$ cat config.mk
export PLATFORM = ihp-sg13g2
export DESIGN_NAME = imem_loader
export DESIGN_NICKNAME = d
export VERILOG_FILES = /design/src/rtl/imem_pkg.sv /design/src/rtl/imem_loader_word_assembler.sv /design/src/rtl/imem_loader.sv
export SDC_FILE = /design/constraint.sdc
export NUM_CORES = 1
export LEC_CHECK = 0
export BUFFER_PORTS_ARGS = -buffer_cell sg13g2_buf_2
export CORE_MARGIN = 18
export CORE_UTILIZATION = 25
export DETAILED_ROUTE_END_ITERATION = 7
export PLACE_DENSITY = 0.42
export SKIP_CTS_REPAIR_TIMING = 1
export SYNTH_ARGS = -nofsm -noshare
export SYNTH_HDL_FRONTEND = slang
export SYNTH_HIERARCHICAL = 1
export SYNTH_SLANG_ARGS = --single-unit
$ cat constraint.sdc
create_clock -name clk -period 2.05 [get_ports clk]
set_input_delay 0.1025 -clock clk [delete_from_list [all_inputs] [get_ports clk]]
set_output_delay 0.1025 -clock clk [all_outputs]
set_load 0.02 [all_outputs]
$ cat src/rtl/imem_pkg.sv
// Shared definitions for the instruction-memory byte-stream loader.
package imem_pkg;

    localparam int unsigned BYTES_PER_WORD = 4;
    localparam int unsigned IMEM_DEPTH     = 256;
    localparam int unsigned BYTE_W         = 8;
    localparam int unsigned BCNT_W         = $clog2(BYTES_PER_WORD);
    localparam int unsigned REMAIN_W       = $clog2(IMEM_DEPTH) + 1;

    typedef enum logic [1:0] {
        ST_IDLE,
        ST_RECV,
        ST_WRITE,
        ST_DONE
    } load_state_t;

    // A word_count of zero requests a full memory image.
    function automatic logic [REMAIN_W-1:0] words_to_load(input logic [7:0] word_count);
        return (word_count == 8'd0) ? REMAIN_W'(IMEM_DEPTH) : REMAIN_W'(word_count);
    endfunction

endpackage

$ cat src/rtl/imem_loader_word_assembler.sv
// Big-endian byte shift register with a byte counter; flags the byte that completes a word.
module word_assembler
    import imem_pkg::*;
#(
    parameter int unsigned DATA_W = 32
) (
    input  logic              clk,
    input  logic              reset,
    input  logic              clear,
    input  logic              shift_en,
    input  logic [7:0]        byte_in,
    output logic [DATA_W-1:0] word,
    output logic              word_complete
);

    logic [DATA_W-1:0] word_q, word_d;
    logic [BCNT_W-1:0] bcnt_q, bcnt_d;

    always_comb begin
        word_d = word_q;
        bcnt_d = bcnt_q;
        if (clear) begin
            word_d = '0;
            bcnt_d = '0;
        end else if (shift_en) begin
            word_d = {word_q[DATA_W-BYTE_W-1:0], byte_in};
            bcnt_d = bcnt_q + BCNT_W'(1);
        end
    end

    always_ff @(posedge clk or posedge reset) begin
        if (reset) begin
            word_q <= '0;
            bcnt_q <= '0;
        end else begin
            word_q <= word_d;
            bcnt_q <= bcnt_d;
        end
    end

    assign word          = word_q;
    assign word_complete = shift_en && (bcnt_q == BCNT_W'(BYTES_PER_WORD - 1));

endmodule

$ cat src/rtl/imem_loader.sv
// Loads the instruction memory from a byte stream, holding the CPU until the image is written.
module imem_loader
    import imem_pkg::*;
#(
    parameter int unsigned ADDR_W = 8,
    parameter int unsigned DATA_W = 32
) (
    input  logic              clk,
    input  logic              reset,
    input  logic              start,
    input  logic [7:0]        word_count,
    input  logic              in_valid,
    input  logic [7:0]        in_data,
    output logic              in_ready,
    output logic              wr_en,
    output logic [ADDR_W-1:0] wr_addr,
    output logic [DATA_W-1:0] wr_data,
    output logic              busy,
    output logic              done,
    output logic              cpu_hold
);

    load_state_t         state_q, state_d;
    logic [ADDR_W-1:0]   addr_q, addr_d;
    logic [REMAIN_W-1:0] remain_q, remain_d;
    logic                accept;
    logic                clear;
    logic                word_complete;
    logic [DATA_W-1:0]   word;

    assign accept = in_valid && (state_q == ST_RECV);

    word_assembler #(
        .DATA_W(DATA_W)
    ) u_word_assembler (
        .clk          (clk),
        .reset        (reset),
        .clear        (clear),
        .shift_en     (accept),
        .byte_in      (in_data),
        .word         (word),
        .word_complete(word_complete)
    );

    always_comb begin
        state_d  = state_q;
        addr_d   = addr_q;
        remain_d = remain_q;
        clear    = 1'b0;
        case (state_q)
            ST_IDLE: begin
                if (start) begin
                    remain_d = words_to_load(word_count);
                    addr_d   = '0;
                    clear    = 1'b1;
                    state_d  = ST_RECV;
                end
            end
            ST_RECV: begin
                if (word_complete) begin
                    state_d = ST_WRITE;
                end
            end
            ST_WRITE: begin
                // Address width sets the wrap point, so a full image ends back at 0.
                addr_d   = addr_q + ADDR_W'(1);
                remain_d = remain_q - REMAIN_W'(1);
                state_d  = (remain_q == REMAIN_W'(1)) ? ST_DONE : ST_RECV;
            end
            ST_DONE: begin
                state_d = ST_IDLE;
            end
            default: begin
                state_d = ST_IDLE;
            end
        endcase
    end

    always_ff @(posedge clk or posedge reset) begin
        if (reset) begin
            state_q  <= ST_IDLE;
            addr_q   <= '0;
            remain_q <= '0;
        end else begin
            state_q  <= state_d;
            addr_q   <= addr_d;
            remain_q <= remain_d;
        end
    end

    always_comb begin
        in_ready = 1'b0;
        wr_en    = 1'b0;
        wr_addr  = '0;
        wr_data  = '0;
        done     = 1'b0;
        busy     = (state_q != ST_IDLE);
        cpu_hold = (state_q != ST_IDLE);
        case (state_q)
            ST_RECV:  in_ready = 1'b1;
            ST_WRITE: begin
                wr_en   = 1'b1;
                wr_addr = addr_q;
                wr_data = word;
            end
            ST_DONE:  done = 1'b1;
            default:  ;
        endcase
    end

endmodule

==> summary.txt, run 1 <==
CTS tree: built
row count: 38
Max Freq: 673 MHz
Syn Inst Count: 328
Post-Route WL: 10,900 um
routability cong.: 0.508
Root Driver: buf_8
min-delay worst type: primary input to flop
Design Power: 3440 uW
Synth-to-Final Area Change: 14.1%
period utilization: 72.4%
first-pass GRT wire length: 17,400 um
worst hold slack: 91.9 ps
drt first pass iters: 4
fin worst setup slack: 565 ps
fin nets: 438
Final TNS setup: 0 ps
CP Capture Type: flop
wl on Metal2: 5760 um
outcome: finished clean
All-Layer GR Usage: 4.64%
R2R Path End: u_word_assembler/word[4]
NetSw: 848 uW
share of layout cells above drive strength 1: 20.0%
DR top layer: Metal5
Power Dens Cells: 575 nW/um2
Clock Skews: 2.73 ps
largest net degree at the start of global routing: 9
Logic pwr share: 19.8%
CTS buffer count: 9
Leak: 0.939 uW
final setup violation count: 0
# H-tree levels: 3
crit-path max cell delay: 240 ps
HPWL after DPL: 8470 um
WHS Path Cells: 3
Worst IR Drop VDD: 4050 uV
Crit-path slowest cell: dfrbpq_1
Worst Setup Start Kind: flop
Final Hold Fails: 0
r2r startpoint: state_q[0]
port bufs: 64
worst skew pair latency: 180 ps
Power Internal: 2600 uW
synthesized area per cell: 16.0 um2
Worst Tran Pin Value: 375 ps
number of clock sinks: 53
Max Root-Sink Buffers: 2
Cell variety after synth: 28
Die W: 181 um
Flop pwr share: 63.1%
reg2reg path depth: 7
WP data required: 2100 ps
CP max FO: 8
unrepaired setup endpoints after global routing: false
routed via count: 2,457
Top Ports: 65
Die Y: 181 um
Synth Flop Type: dfrbpq_1
max-fanout violation count: 0
# DRC: 0
Cells after DPL: 407
Yosys reg bits: 53
clk slew on worst S/H paths: 30 ps
initial antenna violation count: 0
pre-CTS setup slack: 548 ps
Worst Setup SP: state_q[0]
clock group share of total power: 17.0%
Tapcell Cnt: 0
Post-Layout Cell Count: 419
Sw Share: 24.6%
Antenna diodes: 0
vias in the first global route: 2,595
Metal4 wire len: 81 um
Critical Path End: u_word_assembler/word[4]
synthesized area: 5250 um2
vias per cell: 5.86
Final Max Slew Viols: 0
syn nets: 348
# fillers: 1,450
cells along the critical path: inv_1 > nor2_1 > and2_1 > buf_1 > buf_1 > nand2b_1 > a21oi_1
headroom to the max-slew limit: 85.1%
Metal3 WL: 5040 um
Critical Path AT: 1530 ps
max-cap viol count: 0
critical path type: flop to flop
GRT overflow: 0
Avg WL per Cell: 26.0 um
Post-DRT Antenna Nets: 0
Core Area: 20,800 um2
Yosys Warn Count: 4
fin crit period: 1490 ps
DR iter-0 viols: 176
crit-path most repeated cell: buf_1
flop2flop setup slack: 560 ps
post-synthesis sequential area ratio: 49.5%
initial core utilization: 25.3%
die area: 32,700 um2
-- layer usage --
layer | vias up | track usage (%)
Metal5 | - | 0
Metal4 | 2 | 0
Metal3 | 17 | 7.54
Metal2 | 1127 | 11.5
Metal1 | 1311 | -
-- metrics by stage --
step	instance area [um2]	util (%)
3_5_place_dp	5760	27.8
6_report	5990	28.9
3_3_place_gp	5760	27.8
2_1_floorplan	5250	-
5_1_grt	5990	28.9
4_1_cts	5990	28.9
-- sequential cells by signal, indices dropped and copies added, names as in the netlist --
register,flops
addr_q,8
remain_q,9
state_q,2
u_word_assembler/bcnt_q,2
u_word_assembler/word,32
-- cells by family (layout without fill, tap and decap cells) --
kind of cell,count (synthesis),after routing,synth area share (%)
multiplexers,6,6,2.07
buffers and inverters,38,129,8.16
AND/OR/NAND/NOR,161,161,27.5
flip-flops,53,53,49.5
AO/OA/AOI/OAI,69,69,12.6
XOR/XNOR,1,1,0.276
-- worst max-delay path, delay by kind of cell, from the launching register on --
| kind | cells | cell delay [ps] |
|---|---|---|
| compound gates | 1 | 60 |
| simple gates | 3 | 510 |
| buf+inv | 3 | 550 |
| flops | 1 | 240 |
-- worst min-delay path by stage --
stage	startpoint	end	slack, ps
after CTS	in_data[3]	u_word_assembler/word[3]	80
after floorplan	in_data[1]	u_word_assembler/word[1]	200
final	in_data[3]	u_word_assembler/word[3]	90
after detailed placement	in_data[3]	u_word_assembler/word[3]	270
after global placement	in_data[3]	u_word_assembler/word[3]	270
after global routing	in_data[3]	u_word_assembler/word[3]	70
-- cells in the mapped netlist (2+ instances only) --
master	count	share of area, %
buf_1	6	0.83
buf_4	2	0.55
nor4_1	4	0.83
o21ai_1	16	2.8
nand2_1	29	4.0
nand4_1	5	1.0
a21oi_1	39	6.7
nand3_1	7	1.2
nand2_2	7	1.5
dfrbpq_1	53	49
a21o_1	5	1.2
nor2_1	15	2.1
nor2b_1	2	0.35
inv_1	17	1.8
buf_2	9	1.6
a22oi_1	9	1.9
and2_1	43	7.4
buf_16	4	3.5
mux2_1	6	2.1
and3_1	2	0.48
nor3_1	5	0.86
nand2b_1	37	6.4
-- layout by cell type (no fill, tap or decap), drive strengths merged, types with 5 or more instances in the layout --
master / n
a22oi: 9
nor2: 15
nand2b: 38
nor3: 5
and2: 43
nor4: 5
inv: 20
mux2: 6
nand4: 5
a21o: 5
buf: 109
nand3: 7
a21oi: 39
dfrbpq: 53
nand2: 36
o21ai: 16
-- layout make-up --
type	instances	area [um2]	area share, %
sequential	53	2600	43.4
timing repair buffer	100	846	14.1
clock buffer	9	212	3.54
clock inverter	3	16.3	0.273
multi-input combinational	237	2230	37.2
inverter	17	92.5	1.54
-- power groups by stage --
stage	sequential, uW	clock [uW]	combinational [uW]
final	2170	586	683
after global placement	2200	0	686
after CTS	2180	606	689
after floorplan	2100	0	624
after detailed placement	2200	0	685
after global routing	2220	640	781
(Power assumes the default switching activity.)
==> run 2, diff against run 1 <==
Settings changed: ABC_AREA from default to 1, PLACE_DENSITY 0.42 to 0.43.
Clock period 2.05 ns to 1.5 ns, I/O delays scaled along.
==> summary.txt, run 2 <==
outcome: finished clean (unchanged)
Yosys Warn Count: 4 (unchanged)
synthesized area per cell: 15.2 um2 (was 16.0 um2)
worst hold slack: 69.1 ps (was 91.9 ps)
DR iter-0 viols: 81 (was 176)
Tapcell Cnt: 0 (unchanged)
Metal3 WL: 4940 um (was 5040 um)
Final Max Slew Viols: 0 (unchanged)
WP data required: 1540 ps (was 2100 ps)
Leak: 0.842 uW (was 0.939 uW)
most frequent cells in the layout: 65 x buf_2, 53 x dfrbpq_1, 47 x inv_1 (was 66 x buf_2, 53 x dfrbpq_1, 43 x and2_1)
wl on Metal2: 5120 um (was 5760 um)
share of layout cells above drive strength 1: 20.7% (was 20.0%)
CP max FO: 8 (unchanged)
Cell variety after synth: 28 (unchanged)
worst skew pair latency: 180 ps (about the same)
CTS tree: built (unchanged)
Final TNS setup: 0 ps (unchanged)
clock group share of total power: 15.5% (was 17.0%)
Critical Path End: u_word_assembler/word[13] (was u_word_assembler/word[4])
Crit-path slowest cell: dfrbpq_1 (unchanged)
vias in the first global route: 2,450 (was 2,595)
crit-path max cell delay: 220 ps (was 240 ps)
fin nets: 434 (was 438)
Metal4 wire len: 55 um (was 81 um)
Antenna diodes: 0 (unchanged)
commonest non-fill, non-tap cell in the layout: buf_2 (unchanged)
Synth-to-Final Area Change: 18.2% (was 14.1%)
HPWL after DPL: 8090 um (was 8470 um)
number of clock sinks: 53 (unchanged)
Yosys top cell area share: 53.4% (was 49.5%)
headroom to the max-slew limit: 88.5% (was 85.1%)
Final Hold Fails: 0 (unchanged)
Core Area: 18,900 um2 (was 20,800 um2)
max-cap viol count: 0 (unchanged)
Syn Inst Count: 319 (was 328)
unrepaired setup endpoints after global routing: false (unchanged)
critical path type: flop to flop (unchanged)
routability cong.: 0.502 (was 0.508)
initial antenna violation count: 0 (unchanged)
max reg flops: 32 (unchanged)
Power Dens Cells: 888 nW/um2 (was 575 nW/um2)
syn nets: 339 (was 348)
Post-Route WL: 10,100 um (was 10,900 um)
Post-DRT Antenna Nets: 0 (unchanged)
# fillers: 1,312 (was 1,450)
Logic pwr share: 26.6% (was 19.8%)
final setup violation count: 0 (unchanged)
most instantiated cells after synthesis: 53 x dfrbpq_1, 46 x o21ai_1, 44 x inv_1 (was 53 x dfrbpq_1, 43 x and2_1, 39 x a21oi_1)
Worst IR Drop VDD: 8230 uV (was 4050 uV)
largest net degree at the start of global routing: 9 (unchanged)
Power Internal: 3730 uW (was 2600 uW)
die area: 30,800 um2 (was 32,700 um2)
Critical Path AT: 1330 ps (was 1530 ps)
Root Driver: buf_8 (unchanged)
Worst Setup SP: state_q[0] (unchanged)
min-delay worst type: primary input to flop (unchanged)
GRT overflow: 0 (unchanged)
initial core utilization: 25.7% (was 25.3%)
max-fanout violation count: 0 (unchanged)
WHS Path Cells: 3 (unchanged)
Synth Flop Type: dfrbpq_1 (unchanged)
All-Layer GR Usage: 4.63% (was 4.64%)
Flop pwr share: 57.9% (was 63.1%)
port bufs: 64 (unchanged)
CTS buffer count: 9 (unchanged)
synthesized area: 4860 um2 (was 5250 um2)
R2R Path End: u_word_assembler/word[13] (was u_word_assembler/word[4])
most numerous cell in the Yosys netlist: dfrbpq_1 (unchanged)
row count: 36 (was 38)
NetSw: 1380 uW (was 848 uW)
top cells by area, synth: dfrbpq_1 53%, o21ai_1 8.6%, nor2b_1 7.5% (was dfrbpq_1 49%, and2_1 7.4%, a21oi_1 6.7%)
Top Ports: 65 (unchanged)
Worst Setup Start Kind: flop (unchanged)
CP Capture Type: flop (unchanged)
Max Freq: 774 MHz (was 673 MHz)
cell accounting for the most synthesized area: dfrbpq_1 (unchanged)
post-synthesis sequential area ratio: 53.4% (was 49.5%)
Sw Share: 27.0% (was 24.6%)
fin crit period: 1290 ps (was 1490 ps)
# DRC: 0 (unchanged)
Worst Tran Pin Value: 289 ps (was 375 ps)
drt first pass iters: 4 (unchanged)
cells along the critical path: inv_1 > nor2_1 > inv_1 > nor2b_1 > buf_1 > buf_1 > nand3_1 > o21ai_1 (was inv_1 > nor2_1 > and2_1 > buf_1 > buf_1 > nand2b_1 > a21oi_1)
period utilization: 86.1% (was 72.4%)
r2r startpoint: state_q[0] (unchanged)
Yosys reg bits: 53 (unchanged)
first-pass GRT wire length: 16,000 um (was 17,400 um)
reg2reg path depth: 8 (was 7)
routed via count: 2,273 (was 2,457)
vias per cell: 5.48 (was 5.86)
Max Root-Sink Buffers: 2 (unchanged)
flop2flop setup slack: 210 ps (was 560 ps)
DR top layer: Metal4 (was Metal5)
# H-tree levels: 3 (unchanged)
Clock Skews: 3.85 ps (was 2.73 ps)
Die W: 175 um (was 181 um)
Avg WL per Cell: 24.4 um (was 26.0 um)
clk slew on worst S/H paths: 30 ps (about the same)
Die Y: 175 um (was 181 um)
-- run 2: critical path, delay by kind of cell, from the launching register on --
family / cells / cell delay (ps)
AO/OA/AOI/OAI: 1 / 50
buffers and inverters: 4 / 520
flip-flops: 1 / 220
AND/OR/NAND/NOR: 3 / 370
-- run 2: through the flow --
step | setup WS (ps) | total power, uW | cell area (um2) | instances | utilization, %
6_report | 209 | 5110 | 5750 | 415 | 30.4
3_3_place_gp | 225 | 4360 | 5510 | 401 | 29.1
4_1_cts | 119 | 5170 | 5740 | 413 | 30.3
5_1_grt | 6.88 | 5440 | 5750 | 415 | 30.4
2_1_floorplan | 369 | 3970 | 4860 | 319 | -
3_5_place_dp | 204 | 4360 | 5510 | 401 | 29.1
-- run 2: power by group through the flow --
stage                     Combinational, uW  Clock, uW  Sequential [uW]
after floorplan                        1080          0             2890
after global placement                 1370          0             2990
after detailed placement               1380          0             2990
after CTS                              1380        819             2970
after global routing                   1540        876             3020
final                                  1360        793             2960
-- run 2: logic make-up after synthesis --
| kind of cell | after synthesis | synth area share (%) |
|---|---|---|
| AOI/OAI and AO/OA | 65 | 12.6 |
| xor gates and xnor gates | 3 | 0.896 |
| buffers and inverters | 63 | 9.33 |
| DFF | 53 | 53.4 |
| and+or+nand+nor | 135 | 23.8 |
-- run 2: how the worst min path moves through the flow --
stage / to / from
2_1_floorplan: u_word_assembler/word[1] / in_data[1]
3_3_place_gp: u_word_assembler/word[7] / in_data[7]
3_5_place_dp: u_word_assembler/word[6] / in_data[6]
4_1_cts: u_word_assembler/word[6] / in_data[6]
5_1_grt: u_word_assembler/word[7] / in_data[7]
6_report: u_word_assembler/word[6] / in_data[6]
-- run 2: layout make-up --
cell class | count | area (um2) | share of cell area [%]
repair buffers | 99 | 836 | 14.5
clock inverters | 3 | 16.3 | 0.284
multi-input cells | 203 | 1810 | 31.5
inverters | 48 | 276 | 4.80
clock buffers | 9 | 212 | 3.69
flip-flops and latches | 53 | 2600 | 45.2
-- run 2: metal layers --
layer	vias to the layer above	GRT usage, %
Metal5	-	0
Metal4	0	0
Metal3	13	8.17
Metal2	1005	10.6
Metal1	1255	-
==> run 3, diff against run 2 <==
Settings changed: CORE_UTILIZATION 25 to 35, PLACE_DENSITY 0.43 to 0.56.
==> summary.txt, run 3 (same netlist as run 2, synthesis figures left out) <==
Synth-to-Final Area Change: 18.6% (was 18.2%)
Sw Share: 27.6% (was 27.0%)
Core Area: 13,300 um2 (was 18,900 um2)
row count: 30 (was 36)
Worst IR Drop VDD: 11,300 uV (was 8230 uV)
CTS buffer count: 9 (unchanged)
share of layout cells above drive strength 1: 20.7% (about the same)
DR iter-0 viols: 117 (was 81)
hold path endpoint: u_word_assembler/word[2] (was u_word_assembler/word[6])
initial antenna violation count: 0 (unchanged)
Top delay family on crit path: buffers and inverters (unchanged)
Metal3 WL: 4450 um (was 4940 um)
max-fanout violation count: 0 (unchanged)
WHS Path Cells: 3 (unchanged)
max reg flops: 32 (unchanged)
max-cap viol count: 0 (unchanged)
flop2flop setup slack: 200 ps (was 210 ps)
Final TNS setup: 0 ps (unchanged)
Avg WL per Cell: 22.3 um (was 24.4 um)
worst skew pair latency: 240 ps (was 180 ps)
Logic pwr share: 28.4% (was 26.6%)
crit-path max cell delay: 230 ps (was 220 ps)
Top Ports: 65 (unchanged)
Power Dens Cells: 840 nW/um2 (was 888 nW/um2)
number of clock sinks: 53 (unchanged)
Crit-path slowest cell: dfrbpq_1 (unchanged)
Worst Tran Pin Value: 228 ps (was 289 ps)
Final Max Slew Viols: 0 (unchanged)
Hold Crit Start: in_data[2] (was in_data[6])
WP buf/inv: 4 (unchanged)
Post-DRT Antenna Nets: 0 (unchanged)
post-layout util: 43.3% (was 30.4%)
routed via count: 2,294 (was 2,273)
Power Internal: 3510 uW (was 3730 uW)
placed cell area: 5520 um2 (was 5510 um2)
Max Root-Sink Buffers: 2 (unchanged)
Critical Path AT: 1400 ps (was 1330 ps)
clock group share of total power: 10.8% (was 15.5%)
critical path type: flop to flop (unchanged)
cells along the critical path: inv_1 > nor2_1 > inv_1 > nor2b_1 > buf_1 > buf_1 > nand3_1 > o21ai_1 (unchanged)
GRT overflow: 0 (unchanged)
Metal4 wire len: 34 um (was 55 um)
routability cong.: 0.509 (was 0.502)
CP Capture Type: flop (unchanged)
initial core utilization: 36.5% (was 25.7%)
fin nets: 440 (was 434)
Die Y: 154 um (was 175 um)
Multi-input gate area: 1810 um2 (unchanged)
vias per cell: 5.45 (was 5.48)
Design Power: 4850 uW (was 5110 uW)
register area: 2600 um2 (unchanged)
Post-Route WL: 9370 um (was 10,100 um)
vias in the first global route: 2,398 (was 2,450)
Die W: 154 um (was 175 um)
most frequent cells in the layout: 66 x buf_2, 53 x dfrbpq_1, 47 x inv_1 (was 65 x buf_2, 53 x dfrbpq_1, 47 x inv_1)
min-delay worst type: primary input to flop (unchanged)
Clock Skews: 5.96 ps (was 3.85 ps)
All-Layer GR Usage: 5.57% (was 4.63%)
clk slew on worst S/H paths: 50 ps (was 30 ps)
first-pass GRT wire length: 15,000 um (was 16,000 um)
Root Driver: buf_4 (was buf_8)
Final Hold Fails: 0 (unchanged)
headroom to the max-slew limit: 90.9% (was 88.5%)
drt first pass iters: 4 (unchanged)
HPWL after DPL: 7570 um (was 8090 um)
CTS tree: built (unchanged)
Design Area, Final: 5770 um2 (was 5750 um2)
final setup violation count: 0 (unchanged)
Antenna diodes: 0 (unchanged)
WP data required: 1610 ps (was 1540 ps)
commonest non-fill, non-tap cell in the layout: buf_2 (unchanged)
NetSw: 1340 uW (was 1380 uW)
outcome: finished clean (unchanged)
fin crit period: 1300 ps (was 1290 ps)
unrepaired setup endpoints after global routing: false (unchanged)
Worst Setup Start Kind: flop (unchanged)
port bufs: 64 (unchanged)
largest net degree at the start of global routing: 9 (unchanged)
R2R Path End: u_word_assembler/word[3] (was u_word_assembler/word[13])
Tapcell Cnt: 0 (unchanged)
# fillers: 839 (was 1,312)
worst hold slack: 13.1 ps (was 69.1 ps)
die area: 23,700 um2 (was 30,800 um2)
Max Freq: 771 MHz (was 774 MHz)
period utilization: 86.4% (was 86.1%)
# DRC: 0 (unchanged)
wl on Metal2: 4890 um (was 5120 um)
r2r startpoint: state_q[0] (unchanged)
# H-tree levels: 3 (unchanged)
reg2reg path depth: 8 (unchanged)
Worst Setup SP: state_q[0] (unchanged)
Flop pwr share: 60.9% (was 57.9%)
Leak: 0.496 uW (was 0.842 uW)
CP max FO: 8 (unchanged)
## run 3: cell count changes in the layout (fill, tap and decap cells not counted), sizes merged
cell,change
dlygate4sd3,+6
## run 3: worst max path at each step
stage | end | slack [ps] | depth (start not counted)
after floorplan | u_word_assembler/word[10] | 370 | 8
after global placement | u_word_assembler/word[4] | 290 | 8
after detailed placement | u_word_assembler/word[3] | 250 | 8
after CTS | wr_data[5] | 190 | 7
after global routing | wr_data[5] | 50 | 7
final | u_word_assembler/word[3] | 200 | 8
## run 3: area by class of cell
class                      count  share of cell area [%]
inverter                      48                    4.78
clock buffer                   9                    2.26
timing repair buffer         105                    16.2
multi-input combinational    203                    31.4
clock inverter                 3                   0.283
sequential                    53                    45.0
## run 3: layer usage
layer	track usage, %	share of wire [%]
Metal2	13.4	52
Metal3	9.34	47
Metal4	0	0.36
Metal5	0	0
## run 3: metrics by stage
stage          setup slack, ps  cells
2_1_floorplan              369    319
3_3_place_gp               290    403
3_5_place_dp               250    403
4_1_cts                    191    415
5_1_grt                   50.6    421
6_report                   204    421
## run 3: power by group through the flow
| stage | Clock, uW | Sequential, uW | Combinational (uW) |
|---|---|---|---|
| finish | 522 | 2950 | 1370 |
| global route | 594 | 3010 | 1550 |
| CTS | 540 | 2960 | 1380 |
| detailed placement | 0 | 2990 | 1370 |
| global placement | 0 | 2980 | 1360 |
| floorplan | 0 | 2890 | 1080 |
## run 3: tightest hold or removal path: cells and delay by family
family	cells	cell delay, ps
buffers and inverters	1	60
and+or+nand+nor	1	40
AOI/OAI and AO/OA	1	40
